[src/rtl/parallel_out_display_pkg.sv]
`default_nettype none
// ============================================================================
//  Module      : parallel_out_display_pkg
//  Description : Shared types and constants for the decimal 7-segment display
//                path: converter FSM states, digit counts and segment codes.
//  Revision    : 1.0  initial release
// ============================================================================
package parallel_out_display_pkg;

    // Converter FSM states
    typedef enum logic [1:0] {
        IDLE  = 2'd0,
        SHIFT = 2'd1,
        DONE  = 2'd2
    } state_t;

    localparam int BCD_DIGITS  = 10;
    localparam int DISP_DIGITS = 8;

    // Active-low segment patterns {g,f,e,d,c,b,a} for decimal digits 0..9
    localparam logic [6:0] SEG_CODE [0:9] = '{
        7'h40, 7'h79, 7'h24, 7'h30, 7'h19,
        7'h12, 7'h02, 7'h78, 7'h00, 7'h10
    };
    localparam logic [6:0] SEG_BLANK = 7'h7F;

    // Nibble to segment pattern; non-decimal nibbles show nothing
    function automatic logic [6:0] seg_decode(input logic [3:0] nib);
        logic [6:0] code;
        code = SEG_BLANK;
        if (nib <= 4'd9) begin
            code = SEG_CODE[nib];
        end
        return code;
    endfunction

endpackage : parallel_out_display_pkg
`default_nettype wire

[src/rtl/parallel_out_display_bin2bcd_seq.sv]
`default_nettype none
// ============================================================================
//  Module      : bin2bcd_seq
//  Description : Sequential double-dabble converter, 32-bit binary to 10 BCD
//                digits, one add-3/shift iteration per clock.
//  Revision    : 1.0  initial release
// ============================================================================
module bin2bcd_seq
    import parallel_out_display_pkg::*;
(
    input  logic        clk,
    input  logic        rst,     // asynchronous, active-low
    input  logic        start,
    input  logic [31:0] bin,
    output logic        busy,
    output logic        done,
    output logic [39:0] bcd
);

    state_t      r_state;
    logic [31:0] r_shift;
    logic [39:0] r_bcd;
    logic [4:0]  r_cnt;
    logic        r_busy;
    logic        r_done;
    logic [39:0] w_adj;

    // Add 3 to every BCD nibble that is 5 or more before the shift
    always_comb begin
        w_adj = r_bcd;
        for (int i = 0; i < BCD_DIGITS; i++) begin
            if (r_bcd[4*i +: 4] >= 4'd5) begin
                w_adj[4*i +: 4] = r_bcd[4*i +: 4] + 4'd3;
            end
        end
    end

    // Converter FSM and shift datapath
    always_ff @(posedge clk or negedge rst) begin
        if (!rst) begin
            r_state <= IDLE;
            r_shift <= '0;
            r_bcd   <= '0;
            r_cnt   <= '0;
            r_busy  <= 1'b0;
            r_done  <= 1'b0;
        end else begin
            case (r_state)
                IDLE: begin
                    r_done <= 1'b0;
                    if (start) begin
                        r_shift <= bin;
                        r_bcd   <= '0;
                        r_cnt   <= '0;
                        r_busy  <= 1'b1;
                        r_state <= SHIFT;
                    end
                end
                SHIFT: begin
                    r_bcd   <= {w_adj[38:0], r_shift[31]};
                    r_shift <= {r_shift[30:0], 1'b0};
                    r_cnt   <= r_cnt + 5'd1;
                    if (r_cnt == 5'd31) begin
                        r_done  <= 1'b1;
                        r_state <= DONE;
                    end
                end
                DONE: begin
                    r_done  <= 1'b0;
                    r_busy  <= 1'b0;
                    r_state <= IDLE;
                end
                default: begin
                    r_done  <= 1'b0;
                    r_busy  <= 1'b0;
                    r_state <= IDLE;
                end
            endcase
        end
    end

    assign busy = r_busy;
    assign done = r_done;
    assign bcd  = r_bcd;

endmodule : bin2bcd_seq
`default_nettype wire

[src/rtl/parallel_out_display.sv]
`default_nettype none
// ============================================================================
//  Module      : parallel_out_display
//  Description : Shows a 32-bit binary value in decimal on an 8-digit
//                multiplexed active-low 7-segment display. Re-converts
//                whenever the input differs from the last converted value.
//  Revision    : 1.0  initial release
// ============================================================================
module parallel_out_display
    import parallel_out_display_pkg::*;
#(
    parameter int SCAN_DIV = 50000,
    parameter bit LZB      = 1'b1
) (
    input  logic        clk,
    input  logic        rst,       // asynchronous, active-low
    input  logic [31:0] data_in,
    output logic [6:0]  seg,
    output logic [7:0]  an,
    output logic        busy,
    output logic        overflow
);

    localparam int PW = (SCAN_DIV > 1) ? $clog2(SCAN_DIV) : 1;

    logic [31:0]   r_last_val;
    logic [31:0]   r_disp_bcd;
    logic          r_overflow;
    logic [PW-1:0] r_presc;
    logic [2:0]    r_digit_idx;
    logic [6:0]    r_seg;
    logic [7:0]    r_an;

    logic          w_start;
    logic          w_busy;
    logic          w_done;
    logic [39:0]   w_bcd;
    logic [31:0]   w_upper;
    logic          w_blank;

    // A new conversion is launched only while the converter is idle
    assign w_start = !w_busy && (data_in != r_last_val);

    bin2bcd_seq u_conv (
        .clk   (clk),
        .rst   (rst),
        .start (w_start),
        .bin   (data_in),
        .busy  (w_busy),
        .done  (w_done),
        .bcd   (w_bcd)
    );

    // Track the converted value and latch finished results for display
    always_ff @(posedge clk or negedge rst) begin
        if (!rst) begin
            r_last_val <= '0;
            r_disp_bcd <= '0;
            r_overflow <= 1'b0;
        end else begin
            if (w_start) begin
                r_last_val <= data_in;
            end
            if (w_done) begin
                r_disp_bcd <= w_bcd[31:0];
                r_overflow <= |w_bcd[39:32];
            end
        end
    end

    // Digit slot timing: prescaler wraps every SCAN_DIV cycles
    always_ff @(posedge clk or negedge rst) begin
        if (!rst) begin
            r_presc     <= '0;
            r_digit_idx <= '0;
        end else if (r_presc == PW'(SCAN_DIV - 1)) begin
            r_presc     <= '0;
            r_digit_idx <= r_digit_idx + 3'd1;
        end else begin
            r_presc     <= r_presc + PW'(1);
        end
    end

    // Current digit and all above it; all-zero means a leading zero
    assign w_upper = r_disp_bcd >> {r_digit_idx, 2'b00};
    assign w_blank = LZB && (r_digit_idx != 3'd0) && (w_upper == 32'd0);

    // Register segment and anode drive for the current slot
    always_ff @(posedge clk or negedge rst) begin
        if (!rst) begin
            r_seg <= SEG_BLANK;
            r_an  <= 8'hFF;
        end else if (w_blank) begin
            r_seg <= SEG_BLANK;
            r_an  <= 8'hFF;
        end else begin
            r_seg <= seg_decode(w_upper[3:0]);
            r_an  <= ~(8'b1 << r_digit_idx);
        end
    end

    assign seg      = r_seg;
    assign an       = r_an;
    assign busy     = w_busy;
    assign overflow = r_overflow;

endmodule : parallel_out_display
`default_nettype wire

[config.mk]
export PLATFORM = asap7
export DESIGN_NAME = parallel_out_display
export DESIGN_NICKNAME = d
export VERILOG_FILES = /design/src/rtl/parallel_out_display_pkg.sv /design/src/rtl/parallel_out_display_bin2bcd_seq.sv /design/src/rtl/parallel_out_display.sv
export SDC_FILE = /design/constraint.sdc
export NUM_CORES = 1
export LEC_CHECK = 0
export BUFFER_PORTS_ARGS = -buffer_cell BUFx4_ASAP7_75t_R
export CORE_MARGIN = 1.5
export CORE_UTILIZATION = 62
export CORNER = TC
export DETAILED_ROUTE_END_ITERATION = 8
export GPL_TIMING_DRIVEN = 0
export PLACE_DENSITY = 0.91
export SYNTH_ARGS = -nofsm -noshare
export SYNTH_HDL_FRONTEND = slang
export SYNTH_SLANG_ARGS = --single-unit
[constraint.sdc]
# times in ps, capacitances in fF
create_clock -name clk -period 495 [get_ports clk]
set_input_delay 99 -clock clk [delete_from_list [all_inputs] [get_ports clk]]
set_output_delay 99 -clock clk [all_outputs]
set_load 5 [all_outputs]
==> results_dict.tcl <==
set metrics [dict create \
    syn_to_final_growth_pct 15.9 \
    numCtsBuffers 17 \
    syn-cell-area_um2 144 \
    postCtsHoldBufs 0 \
    cts_root_buf "BUFx4" \
    place_congestion 0.589 \
    via_count 9964 \
    grt_pass1_wl_um 4490 \
    outcome "finished clean" \
    ff_latch_area_um2 68.2 \
    synth.distinct_cells 34 \
    preCtsSetupSlack_ps 49.5 \
    wl_um 2760 \
    dp.cells 1301 \
    grt_remaining_overflow 0 \
    core_um2 225 \
    end_kind "flop" \
    worst_pin_slew_ps 89.8 \
    antennaDiodeCount 0 \
    yosysWarningCount 1 \
    grt.total_usage_pct 10.3 \
    grt_pass1_vias 9145 \
    synth_common_cells "180 x DFFASRHQNx1, 143 x NAND2x1, 82 x INVx1, 78 x OA21x2, 63 x AO21x1" \
    via_per_inst 7.47 \
    htreeDepth 4 \
    period_share_pct 80.8 \
    hold_ws_ps 18.4 \
    relSlewSlack_pct 71.9 \
    ioPinCount 51 \
    syn_avg_cell_area_um2 0.150 \
    synthTopCellsByArea "DFFASRHQNx1 47%, NAND2x1 8.7%, OA21x2 5.5%, XNOR2x2 5.1%, OA211x2 4.5%" \
    synth_top_area_share_pct 47.4 \
    arrival_ps 466 \
    clock_path_buffers 2 \
    fp-row-count 55 \
    detail_route.first_pass.iterations 4 \
    start_kind "flop" \
    cts_tree "built" \
    fin_setup_tns_ps 0 \
    rsz0062_at_grt "false" \
    initialDrtViolationCount 240 \
    setup_viol 0 \
    drv_cap 0 \
    hp-class "primary input to async pin" \
    avgRoutedWirePerCell_um 2.07 \
    drive_gt1_share_pct 29.8 \
    clk_latency_ps 87 \
    hold_viol_final 0 \
    ys_async_sr_fraction_pct 100 \
    ys.flop_type "DFFASRHQNx1" \
    yosys_register_bits 180 \
    power_per_cell_area_nw_per_um2 8840 \
    hpwl_um 2040 \
    fp.dieH_um 18.2 \
    chipWidth_um 18.2 \
    cts_sinks 180 \
    fin_ws_ps 95.0 \
    io_buffers 50 \
    start_util_pct 63.8 \
    layout.cells.non_filler 1333 \
    timing.final.crit_period_ps 400 \
    grt_max_degree 55 \
    cp_max_fo 5 \
    worstPathRequired_ps 561 \
    clkSlewWorstSetupHoldPaths_ps 18 \
    fin_total_pwr_mw 1.47 \
    n_fill_cell 998 \
    seq_area_frac_synth_pct 47.4 \
    die_area_um2 332 \
    synth_cells 959 \
    cts_resized 0 \
    peakVddDrop_uv 4590 \
    synth.most_common_cell "DFFASRHQNx1" \
    fmax_ghz 2.50 \
    skew_ps 6.27 \
    final_nets 1244 \
    route.detailed.drc 0 \
    drtAntennaViolNets 0 \
    netlist.top_cell.by_area "DFFASRHQNx1" \
    path_class "flop to flop" \
    multiInputGateArea_um2 68.1 \
    maxSlewViolCount 0 \
    p_leak_nw 123 \
    cts_setup_buffers 0 \
]
[area by class of cell]
class	count	share of cell area (%)
Clock buffer	21	2.42
Tap cell	110	1.93
Inverter	82	2.15
Tie cell	180	4.73
Buffer	53	2.34
Sequential cell	180	41.0
Clock inverter	11	0.788
Multi-Input combinational cell	643	40.8
Timing Repair Buffer	53	3.86
[metal layers]
layer,GRT usage (%),vias up,routed length (um),part of all wire (%)
M7,0,-,0,0
M6,0,0,0,0
M5,1.76,2,43,1.6
M3,23.4,728,1550,56
M2,22.2,5542,885,32
M1,-,3635,-,-
M4,2.58,57,288,10
[state kept, by name, summed over array words and instances (netlist names)]
name / cells
u_conv.bcd: 40
an: 8
u_conv.done: 1
r_digit_idx: 3
u_conv.r_shift: 32
overflow: 1
u_conv.r_cnt: 5
seg: 7
u_conv.r_state: 2
r_disp_bcd: 32
r_last_val: 32
u_conv.busy: 1
r_presc: 16
[final timing paths]
path	startpoint	to	slack (ps)	depth (start not counted)
max	r_presc[0]$_DFF_PN0_	r_presc[14]$_DFF_PN0_	95	7
min	rst	r_disp_bcd[6]$_DFFE_PN0P_	18	1
max reg2reg	r_presc[0]$_DFF_PN0_	r_presc[14]$_DFF_PN0_	95	7
min reg2reg	u_conv.r_shift[20]$_DFFE_PN0P_	u_conv.r_shift[21]$_DFFE_PN0P_	52	1
max in group asynchronous	rst	u_conv.r_shift[12]$_DFFE_PN0P_	330	3
min in group clk	data_in[18]	r_last_val[18]$_DFFE_PN0P_	45	2
[stage by stage]
step                area [um^2]  util (%)
CTS                         167      73.9
floorplan                   152         -
finish                      167      73.9
detailed placement          161      71.6
global route                167      73.9
global placement            160      71.0
[kinds of logic after synthesis]
logic type | count (synthesis) | share of synthesized area, %
AND/OR/NAND/NOR | 281 | 17.8
buffers and inverters | 135 | 5.20
other | 1 | 0.0304
flip-flops | 180 | 47.4
XOR/XNOR | 53 | 5.91
AO/OA/AOI/OAI | 309 | 23.7
[layout by cell type (no fill, tap or decap), types with 4 or more instances in the layout]
| master | instances |
|---|---|
| AOI21x1 | 36 |
| AND2x2 | 32 |
| OA211x2 | 55 |
| AO21x1 | 63 |
| OA21x2 | 78 |
| INVx1 | 82 |
| AND4x1 | 4 |
| NAND3x1 | 5 |
| NAND2x1 | 143 |
| TIEHIx1 | 180 |
| BUFx2 | 52 |
| BUFx10 | 18 |
| XNOR2x2 | 46 |
| OR3x1 | 36 |
| NOR2x1 | 19 |
| DFFASRHQNx1 | 180 |
| OR2x2 | 4 |
| AND3x1 | 13 |
| XOR2x2 | 7 |
| OR5x1 | 5 |
| OAI21x1 | 32 |
| BUFx4 | 50 |
| AO32x1 | 29 |
| OR4x1 | 17 |
[critical path, cell delays in order (launching register included)]
cell         delay (ps)
DFFASRHQNx1          78
OR4x1                58
OR5x1                63
OR3x1                48
OR4x1                47
OR2x2                31
XOR2x2               35
AND2x2               19
[power by group]
group          total (mW)  internal [mW]  switching, mW
registers           0.601          0.486          0.115
clock network       0.351          0.180          0.171
logic               0.521          0.293          0.228
total                1.47          0.958          0.514
No activity file was read; power rests on OpenSTA's default activity.
